$ cat config.mk
export PLATFORM = asap7
export DESIGN_NAME = div24u_12u_seq
export DESIGN_NICKNAME = d
export VERILOG_FILES = /design/src/rtl/div24u_12u_seq.sv
export SDC_FILE = /design/constraint.sdc
export NUM_CORES = 1
export LEC_CHECK = 0
export BUFFER_PORTS_ARGS = -buffer_cell BUFx2_ASAP7_75t_R
export CAP_MARGIN = 20
export CELL_PAD_IN_SITES_DETAIL_PLACEMENT = 0
export CELL_PAD_IN_SITES_GLOBAL_PLACEMENT = 1
export CORE_MARGIN = 2
export CORE_UTILIZATION = 46
export CORNER = BC
export DETAILED_ROUTE_END_ITERATION = 10
export PLACE_DENSITY = 0.89
export SLEW_MARGIN = 5
export SYNTH_ARGS = -nofsm -noshare
export SYNTH_HDL_FRONTEND = slang
export SYNTH_SLANG_ARGS = --single-unit
export TNS_END_PERCENT = 100
$ cat constraint.sdc
# times in ps, capacitances in fF
create_clock -name clk -period 345 [get_ports clk]
set_input_delay 69 -clock clk [delete_from_list [all_inputs] [get_ports clk]]
set_output_delay 69 -clock clk [all_outputs]
set_load 2 [all_outputs]
$ cat src/rtl/div24u_12u_seq.sv
// Sequential radix-2 restoring divider: 2*WIDTH-bit dividend by WIDTH-bit divisor.
// One quotient bit per clock, valid/ready handshake on both sides.
module div24u_12u_seq #(
  parameter int unsigned WIDTH = 12,
  parameter int unsigned CNT_W = 4
) (
  input  logic               clk,
  input  logic               rst,
  input  logic               in_valid,
  output logic               in_ready,
  input  logic [2*WIDTH-1:0] dividend,
  input  logic [WIDTH-1:0]   divisor,
  output logic               out_valid,
  input  logic               out_ready,
  output logic [WIDTH-1:0]   quotient,
  output logic [WIDTH-1:0]   remainder,
  output logic               div_zero,
  output logic               overflow
);

  if ((2 ** CNT_W) <= WIDTH) begin : gen_cnt_check
    $error("CNT_W too small to count WIDTH iterations");
  end

  typedef enum logic [1:0] {StIdle, StCalc, StDone} state_e;

  state_e             state_q, state_d;
  logic [WIDTH:0]     rem_q, rem_d;
  // Low dividend bits shift out the top while quotient bits shift in at the bottom.
  logic [WIDTH-1:0]   shift_q, shift_d;
  logic [WIDTH-1:0]   div_q, div_d;
  logic [CNT_W-1:0]   cnt_q, cnt_d;
  logic [WIDTH-1:0]   quo_q, quo_d;
  logic [WIDTH-1:0]   rmd_q, rmd_d;
  logic               dz_q, dz_d;
  logic               ov_q, ov_d;

  logic [WIDTH-1:0]   dividend_hi;
  logic [WIDTH:0]     trial;
  logic [WIDTH:0]     divisor_ext;
  logic [WIDTH:0]     trial_sub;
  logic [WIDTH:0]     rem_next;
  logic               trial_ge;
  logic               last_iter;
  logic               unused_rem_msb;

  assign dividend_hi = dividend[2*WIDTH-1:WIDTH];
  assign divisor_ext = {1'b0, div_q};
  assign trial       = {rem_q[WIDTH-1:0], shift_q[WIDTH-1]};
  assign trial_ge    = (trial >= divisor_ext);
  assign trial_sub   = trial - divisor_ext;
  assign rem_next    = trial_ge ? trial_sub : trial;
  assign last_iter   = (cnt_q == CNT_W'(WIDTH - 1));

  // Partial remainder stays below the divisor, so its top bit is always zero.
  assign unused_rem_msb = rem_q[WIDTH];

  always_comb begin
    state_d = state_q;
    rem_d   = rem_q;
    shift_d = shift_q;
    div_d   = div_q;
    cnt_d   = cnt_q;
    quo_d   = quo_q;
    rmd_d   = rmd_q;
    dz_d    = dz_q;
    ov_d    = ov_q;

    case (state_q)
      StIdle: begin
        if (in_valid) begin
          div_d = divisor;
          if (divisor == '0) begin
            state_d = StDone;
            quo_d   = '1;
            rmd_d   = '0;
            dz_d    = 1'b1;
            ov_d    = 1'b0;
          end else if (dividend_hi >= divisor) begin
            state_d = StDone;
            quo_d   = '1;
            rmd_d   = '0;
            dz_d    = 1'b0;
            ov_d    = 1'b1;
          end else begin
            state_d = StCalc;
            rem_d   = {1'b0, dividend_hi};
            shift_d = dividend[WIDTH-1:0];
            cnt_d   = '0;
            dz_d    = 1'b0;
            ov_d    = 1'b0;
          end
        end
      end
      StCalc: begin
        rem_d   = rem_next;
        shift_d = {shift_q[WIDTH-2:0], trial_ge};
        cnt_d   = cnt_q + 1'b1;
        if (last_iter) begin
          state_d = StDone;
          quo_d   = {shift_q[WIDTH-2:0], trial_ge};
          rmd_d   = rem_next[WIDTH-1:0];
        end
      end
      StDone: begin
        if (out_ready) begin
          state_d = StIdle;
        end
      end
      default: state_d = StIdle;
    endcase
  end

  always_ff @(posedge clk) begin
    if (rst) begin
      state_q <= StIdle;
      rem_q   <= '0;
      shift_q <= '0;
      div_q   <= '0;
      cnt_q   <= '0;
      quo_q   <= '0;
      rmd_q   <= '0;
      dz_q    <= 1'b0;
      ov_q    <= 1'b0;
    end else begin
      state_q <= state_d;
      rem_q   <= rem_d;
      shift_q <= shift_d;
      div_q   <= div_d;
      cnt_q   <= cnt_d;
      quo_q   <= quo_d;
      rmd_q   <= rmd_d;
      dz_q    <= dz_d;
      ov_q    <= ov_d;
    end
  end

  assign in_ready  = (state_q == StIdle);
  assign out_valid = (state_q == StDone);
  assign quotient  = quo_q;
  assign remainder = rmd_q;
  assign div_zero  = dz_q;
  assign overflow  = ov_q;

endmodule

Word-level counts from Yosys, hierarchy flattened

Index checks and enable logic that the tools add are counted.

Flip-flop bits (word level): 68
Latch bits: 0
Bits in writable memories: 0
Memory bits (read-only): 0
Bits of input ports: 40
Memories kept: 0

Add/sub/neg operators: 2
Multipliers: 0
Div/mod/pow operators: 0
Magnitude comparators: 2
Equal/unequal tests: 9
Shift operators: 0
Muxes and demuxes: 32
Bitwise gates (word level): 0
Reduce and logical (&&, ||, !) cells: 7

Operator list:

| cell                                                  | number |
|---|---|
| two-way mux 12 bit                                    | 15 |
| case mux 12 bit (2 select lines)                      | 4 |
| >= comparator 13 x 12 -> 1 bit                        | 1 |
| >= comparator 12 bit                                  | 1 |
| zero test 12 bit                                      | 1 |
| two-way mux 4 bit                                     | 3 |
| subtractor 12 bit                                     | 1 |
| two-way mux 2 bit                                     | 5 |
| inequality test 2 bit, second input constant          | 4 |
| case mux 4 bit (2 select lines)                       | 1 |
| AND reduction 4 bit                                   | 2 |
| case mux 2 bit (3 select lines)                       | 1 |
| adder 4 x 1 -> 4 bit, second input constant           | 1 |
| equality test 4 bit, second input constant            | 1 |
| two-way mux 1 bit                                     | 3 |
| inequality test 3 x 1 -> 1 bit, second input constant | 1 |
| AND reduction 3 bit                                   | 1 |
| equality test 2 x 1 -> 1 bit, second input constant   | 1 |
| equality test 2 bit, second input constant            | 1 |
| zero test 2 bit                                       | 1 |
| inequality test 2 x 1 -> 1 bit, second input constant | 1 |
| AND reduction 2 bit                                   | 1 |
| nonzero test 2 bit                                    | 1 |

Longest topological paths before layout

Gate-level depths: netlist of the first run.

Depth in word-level cells: 5
Mapped depth: 11
Gate-level depth less buffers: 11

Least setup slack after synthesis of the first run

Ideal clock, no wire load.

Path type: input port to flip-flop
Start point: in dividend[16]
End point: reg rem_q[5]
Library setup time: 15.1 ps
Data arrival time: 276.9 ps
Slack: 53.0 ps
Cell stages on the path: 9
Buffers on the path: 1
Cell sequence: INVx1 AO222x2 OR5x1 OA31x2 OA31x2 AO21x2 NAND2x1 BUFx4f OA31x2

Longest elaborated chain between the ends: 3

RTL lines:

| element                         | line | source |
|---|---|---|
| from (decl)                     | 11   | `input logic [2*WIDTH-1:0] dividend,` |
| >= comparator 12 bit            | 79   | `end else if (dividend_hi >= divisor) begin` |
| inequality test 2 bit (no line) | -    |  |
| AND reduction 4 bit (no line)   | -    |  |
| to (signal assigned)            | 127  | `rem_q <= rem_d;` |
| to (decl)                       | 28   | `logic [WIDTH:0] rem_q, rem_d;` |

Every way passes these cells.
A chain may end at the register's enable or synchronous reset.

Final worst setup path of the first run

Start point: reg div_q[9]
End point: reg rem_q[9]

Longest elaborated chain between the ends: 3

RTL lines:

| element                                                                    | line   | source |
|---|---|---|
| from (decl)                                                                | 31     | `logic [WIDTH-1:0] div_q, div_d;` |
| from (signal assigned)                                                     | 129    | `div_q <= div_d;` |
| subtractor 12 bit / >= comparator 13 x 12 -> 1 bit (equally long branches) | 51, 50 |  |
| two-way mux 12 bit (*)                                                     | 52     | `assign rem_next = trial_ge ? trial_sub : trial;` |
| case mux 12 bit (2 select lines) (*)                                       | 69     | `case (state_q)` |

Mark *: on every way between the ends. The rest lies on a longest branch, timed or not.

==> results by group, run 1 <==
Status
  • Outcome: completed

Synthesis
  • Synth cell types: 42
  • Syn Inst Count: 515
  • Top cells by area, synth: DFFHQNx1, OA211x2, INVx1, AOI211x1, NAND2x1
  • Yosys warnings: 1
  • Avg Inst Size Synth: 0.124 um^2
  • Synthesis-stage register bit count: 68
  • Sequential-to-total area share from yosys stat: 31.0%
  • Post-synth top area share: 31.0%
  • Synth Net Count: 556
  • Most common cell in the netlist: INVx1
  • Synth Flop Type: DFFHQNx1
  • Fraction of registers with async set/reset: 0%
  • Top post-synthesis cells by count: INVx1, DFFHQNx1, OA211x2
  • Dominant cell type by area after synthesis: DFFHQNx1
  • Mapped cell area: 64.0 um^2

Cells and area
  • Area occupied by multi-input gates: 37.9 um^2
  • Synth-to-layout area growth: 12.9%
  • Fill cell count: 734
  • Share of layout cells above drive strength 1: 38.4%
  • Register area: 19.8 um^2
  • Fin nets: 616
  • Antenna diodes: 0

STA
  • Unrepaired setup endpoints after global routing: no
  • Setup Viol. Count Final: 0
  • Slew Viols, Final: 0
  • Clock skew: 2.77 ps
  • Post-route minimum period: 302 ps
  • Fmax: 3310 MHz
  • Slew HR: 58.8%
  • TNS Setup: 0 ps
  • Worst-margin pin slew: 132 ps
  • Final period utilization: 87.6%
  • Final Hold Viols: 0

CTS
  • PostCTS Resize Cnt: 0
  • CTS clk-pin slew, worst paths: 17 ps
  • CTS tree: built
  • Cts bufs inserted: 9
  • CTS sink cnt: 68
  • H-tree levels: 3
  • Max Buffers Root-to-Sink: 2
  • Clock insertion delay at the later pin of the skew report: 47 ps
  • Post-CTS Setup Bufs: 0
  • CTS Root Cell: BUFx4
  • Hold_buf cts: 0

Floorplanning
  • Initial Util: 47.0%
  • Core Region: 136 um^2
  • Die width: 15.8 um
  • Die Y-Extent: 15.8 um
  • Num rows: 43
  • IO Pins: 68
  • DIE AREA: 249 um^2

Critical path
  • Critical Path Most Common Cell: OR3x1
  • Crit path max-delay family: simple AND/OR/NAND/NOR gates
  • Crit-path max cell delay: 53 ps
  • WP data required: 384 ps
  • Setup CP Type: register to register
  • Crit Path Max Fanout: 9
  • Cell Chain, Critical Path: INVx1 -> AND2x2 -> OR3x1 -> OR3x1 -> AND3x1 -> NAND2x1 -> AND5x1 -> AO21x1 -> OA211x2
  • CP max-delay cell: DFFHQNx1
  • Crit path DAT: 341 ps
  • Crit. End Element: register
  • Worst path bufs/invs: 1
  • Crit path launch type: register

Run
  • Maxcap violations: 0

Power
  • Final Power: 2220 uW
  • Worst vdd ir: 6.58 mV
  • Pwr per Cell Area: 30,800 mW/mm^2
  • Leak: 0.0429 uW

Hold path
  • Min-delay worst type: register to register

Route
  • WL final: 1520 um
  • Via count: 5,002
  • DR WL/cell: 2.29 um
  • DRT Pass-1 Iters: 4
  • Number of nets with antenna violations after routing: 0
  • Vias per cell: 7.51
  • Residual DRC: 0
  • DRT iter0 DRCs: 142

GRT
  • Largest net degree at the start of global routing: 37
  • First-pass GRT wire length: 2360 um
  • Vias in the first global route: 4,717
  • Routing usage on M2: 15.3%
  • Global routing usage on M4: 1.79%
  • GR Layer Usage M3: 15.6%
  • Total track usage: 7.32%
  • Grt ovf: 0
  • Top Usage Layer GRT: M3

Placement
  • Placer congestion estimate: 0.583
  • Port Buffers: 67
  • HPWL after detailed placement: 1160 um
==> routing by layer <==
layer / wire (um) / share of wire [%]
M3: 775 / 51
M5: 76 / 5.0
M6: 0 / 0
M2: 542 / 36
M7: 0 / 0
M4: 129 / 8.5
==> placed cells by master (no fill, tap or decap), drive strengths merged <==
cell type and count:
OR5 3, AOI21 10, NOR3 1, OAI21 6, OR4 4, OR2 6
AOI211 20, NOR2 7, OA31 7, AO222 2, OAI22 1, AND3 14
AOI22 6, OA211 54, AND4 3, OA21 11, AO21 36, BUF 91
AO31 1, DFFHQN 68, AO221 3, XOR2 7, OR3 34, NAND2 39
XNOR2 11, AO32 3, AND2 22, AND5 1, AO211 1, MAJ 5
AO22 8, INV 90, FA 1, NAND3 1, AOI221 3
==> area by class of cell <==
cell class	instances	share of cell area, %
multi-input combinational	331	52.5
sequential	68	27.4
timing repair buffer	76	8.09
inverter	89	5.43
tap	86	3.47
clock buffer	15	3.01
clock inverter	1	0.101
==> power by group <==
part / leakage [uW] / switching [uW] / internal [uW]
Sequential: 0.0110 / 99.3 / 504
Combinational: 0.0300 / 712 / 633
Clock: 0.00191 / 113 / 162
Total: 0.0429 / 925 / 1300
==> cell families (layout without fill, tap and decap cells) <==
| family | Yosys count | in the layout | share of synthesized area, % |
|---|---|---|---|
| adders and majority gates | 6 | 6 | 1.34 |
| AOI/OAI and AO/OA | 172 | 172 | 34.0 |
| DFF | 68 | 68 | 31.0 |
| buffers and inverters | 116 | 181 | 9.75 |
| and+or+nand+nor | 135 | 135 | 19.4 |
| xor gates and xnor gates | 18 | 18 | 4.51 |
==> stage by stage <==
step	area (um^2)	std cells	util (%)	hold WS, ps	worst slack, ps
6_report	72.3	666	53.1	42.9	42.9
5_1_grt	72.3	666	53.1	40.9	34.8
4_1_cts	72.3	666	53.1	42.2	49.0
3_5_place_dp	70.0	650	51.5	42.8	28.2
3_3_place_gp	70.0	650	51.5	42.4	32.2
2_1_floorplan	64.0	515	-	41.0	53.0
==> worst paths after layout <==
| path | start | to | slack (ps) | cells after the start |
|---|---|---|---|---|
| worst min register to register | shift_q[2] | shift_q[2] | 43 | 1 |
| worst min-delay path | shift_q[2] | shift_q[2] | 43 | 1 |
| worst max-delay path | div_q[9] | rem_q[9] | 43 | 9 |
| worst max register to register | div_q[9] | rem_q[9] | 43 | 9 |
==> registers in the layout (all words and copies together) (netlist names) <==
| register | flops |
|---|---|
| shift_q | 12 |
| remainder | 12 |
| rem_q | 12 |
| div_q | 12 |
| overflow | 1 |
| cnt_q | 4 |
| div_zero | 1 |
| state_q | 2 |
| quotient | 12 |
==> worst register-to-register path: stages, from the launching register on <==
cell and delay (ps):
DFFHQNx1 53, INVx1 17, AND2x2 22, OR3x1 26, OR3x1 21, AND3x1 32
NAND2x1 48, AND5x1 39, AO21x1 16, OA211x2 21
No activity file was read; power rests on OpenSTA's default activity.
==> run 2, diff against run 1 <==
CORE_UTILIZATION = 40   (was 46)
PLACE_DENSITY = 0.78   (was 0.89)
==> run 2 against run 1 <==
Non-clock buffer count unchanged; die area rose by 11%; core utilization down 7.2 points; via count down 3.0%; power down 3.4%; final area fell by 0.75%; combinational power barely moved; largest cell class unchanged.
==> results by group, run 2 (synthesis gave the netlist of run 1 again) <==
Critical path
  • Crit path launch type: register (unchanged)
  • Number of cells on the worst reg-to-reg path: 9 (unchanged)
  • Crit path DAT: 334 ps (was 341 ps)
  • Setup CP Type: register to register (unchanged)
  • WP data required: 384 ps (about the same)
  • Critical Path Most Common Cell: OR3x1 (unchanged)
  • Crit-path max cell delay: 52 ps (was 53 ps)
  • CP max-delay cell: DFFHQNx1 (unchanged)
  • Cell Chain, Critical Path: INVx1 -> AND2x2 -> OR3x1 -> OR3x1 -> AND3x1 -> NAND2x1 -> AND5x1 -> AO21x1 -> OA211x2 (unchanged)
  • Crit. End Element: register (unchanged)
  • Crit Path Max Fanout: 9 (unchanged)

CTS
  • H-tree levels: 3 (unchanged)
  • CTS clk-pin slew, worst paths: 17 ps (about the same)
  • CTS tree: built (unchanged)
  • CTS Root Cell: BUFx4 (unchanged)
  • PostCTS Resize Cnt: 0 (unchanged)
  • Clock insertion delay at the later pin of the skew report: 47 ps (about the same)
  • CTS sink cnt: 68 (unchanged)
  • Hold_buf cts: 0 (unchanged)
  • Cts bufs inserted: 9 (unchanged)
  • Max Buffers Root-to-Sink: 2 (unchanged)
  • Post-CTS Setup Bufs: 0 (unchanged)

Placement
  • Placed Cells: 656 (was 650)
  • Placer congestion estimate: 0.565 (was 0.583)
  • HPWL after detailed placement: 1180 um (was 1160 um)
  • Port Buffers: 67 (unchanged)

Power
  • Pwr per Cell Area: 29,900 mW/mm^2 (was 30,800 mW/mm^2)
  • Leak: 0.0422 uW (was 0.0429 uW)
  • Worst vdd ir: 5.65 mV (was 6.58 mV)

Route
  • M2 Wirelength: 595 um (was 542 um)
  • Vias per cell: 7.23 (was 7.51)
  • WL M3: 759 um (was 775 um)
  • Number of nets with antenna violations after routing: 0 (unchanged)
  • Routed wl M4: 99 um (was 129 um)
  • DR WL/cell: 2.28 um (was 2.29 um)
  • WL final: 1530 um (was 1520 um)
  • Residual DRC: 0 (unchanged)
  • Via count: 4,850 (was 5,002)
  • DRT iter0 DRCs: 134 (was 142)
  • DRT Pass-1 Iters: 3 (was 4)

STA
  • TNS Setup: 0 ps (unchanged)
  • Slew HR: 59.2% (was 58.8%)
  • Final period utilization: 85.4% (was 87.6%)
  • Slew Viols, Final: 0 (unchanged)
  • Setup Viol. Count Final: 0 (unchanged)
  • Fmax: 3400 MHz (was 3310 MHz)
  • Clock skew: 3.11 ps (was 2.77 ps)
  • Final Hold Viols: 0 (unchanged)
  • Unrepaired setup endpoints after global routing: no (unchanged)
  • Post-route minimum period: 295 ps (was 302 ps)
  • Worst-margin pin slew: 131 ps (was 132 ps)

Cells and area
  • Most frequent cells in the layout: INVx1, BUFx2, DFFHQNx1, OA211x2, NAND2x1 (unchanged)
  • Finished Layout Cells: 671 (was 666)
  • Synth-to-layout area growth: 12.1% (was 12.9%)
  • Fin nets: 616 (unchanged)
  • Antenna diodes: 0 (unchanged)
  • Commonest non-fill, non-tap cell in the layout: INVx1 (unchanged)
  • Post-layout util: 45.9% (was 53.1%)
  • Share of layout cells above drive strength 1: 38.3% (was 38.4%)

Hold path
  • Min-delay worst type: register to register (unchanged)
  • Worst hold stages: 1 (unchanged)

GRT
  • Total track usage: 6.56% (was 7.32%)
  • First-pass GRT wire length: 2350 um (was 2360 um)
  • Vias in the first global route: 4,553 (was 4,717)
  • Global routing usage on M4: 1.79% (about the same)
  • Largest net degree at the start of global routing: 35 (was 37)
  • Grt ovf: 0 (unchanged)
  • Routing usage on M2: 13.9% (was 15.3%)
  • Top Usage Layer GRT: M2 (was M3)
  • GR Layer Usage M3: 13.5% (was 15.6%)

Floorplanning
  • IO Pins: 68 (unchanged)
  • Core Region: 156 um^2 (was 136 um^2)
  • Initial Util: 41.0% (was 47.0%)
  • Die Y-Extent: 16.6 um (was 15.8 um)
  • DIE AREA: 277 um^2 (was 249 um^2)
  • Die width: 16.6 um (was 15.8 um)
  • Num rows: 46 (was 43)

Status
  • Outcome: completed (unchanged)

Run
  • Maxcap violations: 0 (unchanged)
==> run 2: cell count changes in the layout (fill, tap and decap cells not counted), sizes merged <==
cell	before	now
INV	90	92
BUF	91	88
==> run 2: per-stage QoR <==
step / total power, uW / area, um^2 / hold WS (ps) / setup WS, ps
2_1_floorplan: 1760 / 64.0 / 41.0 / 53.0
3_3_place_gp: 1940 / 70.1 / 42.2 / 22.0
3_5_place_dp: 1950 / 70.1 / 42.1 / 15.7
4_1_cts: 2150 / 71.7 / 42.6 / 55.4
5_1_grt: 2220 / 71.7 / 41.7 / 45.3
6_report: 2150 / 71.7 / 42.8 / 50.5
==> run 2: metal layers <==
metal,vias up,part of all wire [%]
M1,1924,-
M2,2634,39
M3,225,50
M4,67,6.5
M5,0,5.0
M6,0,0
M7,-,0
==> run 2: report_power, final <==
group | internal (uW) | switching (uW) | total (uW) | leakage, uW
sequential | 504 | 95.4 | 599 | 0.0110
clock | 97.6 | 113 | 211 | 0.00122
combinational | 631 | 707 | 1340 | 0.0300
total | 1230 | 915 | 2150 | 0.0422
==> run 2: critical path, delay by kind of cell, from the launching register on <==
| family | cells | cell delay (ps) |
|---|---|---|
| flip-flops | 1 | 52 |
| AND/OR/NAND/NOR | 6 | 179 |
| AO/OA/AOI/OAI | 2 | 35 |
| buffers and inverters | 1 | 15 |
==> run 2: cell type report <==
| cell class | instances | area, um^2 |
|---|---|---|
| Fill cell | 829 | 84.5 |
| Timing Repair Buffer | 76 | 5.79 |
| Tap cell | 92 | 2.68 |
| Multi-Input combinational cell | 331 | 37.9 |
| Clock buffer | 12 | 1.34 |
| Sequential cell | 68 | 19.8 |
| Clock inverter | 3 | 0.248 |
| Inverter | 89 | 3.92 |
==> run 2: final timing paths <==
path	start	endpoint	slack, ps
worst min register to register	shift_q[9]	shift_q[9]	43
worst min-delay path	shift_q[9]	shift_q[9]	43
worst max-delay path	div_q[9]	rem_q[9]	50
worst max register to register	div_q[9]	rem_q[9]	50
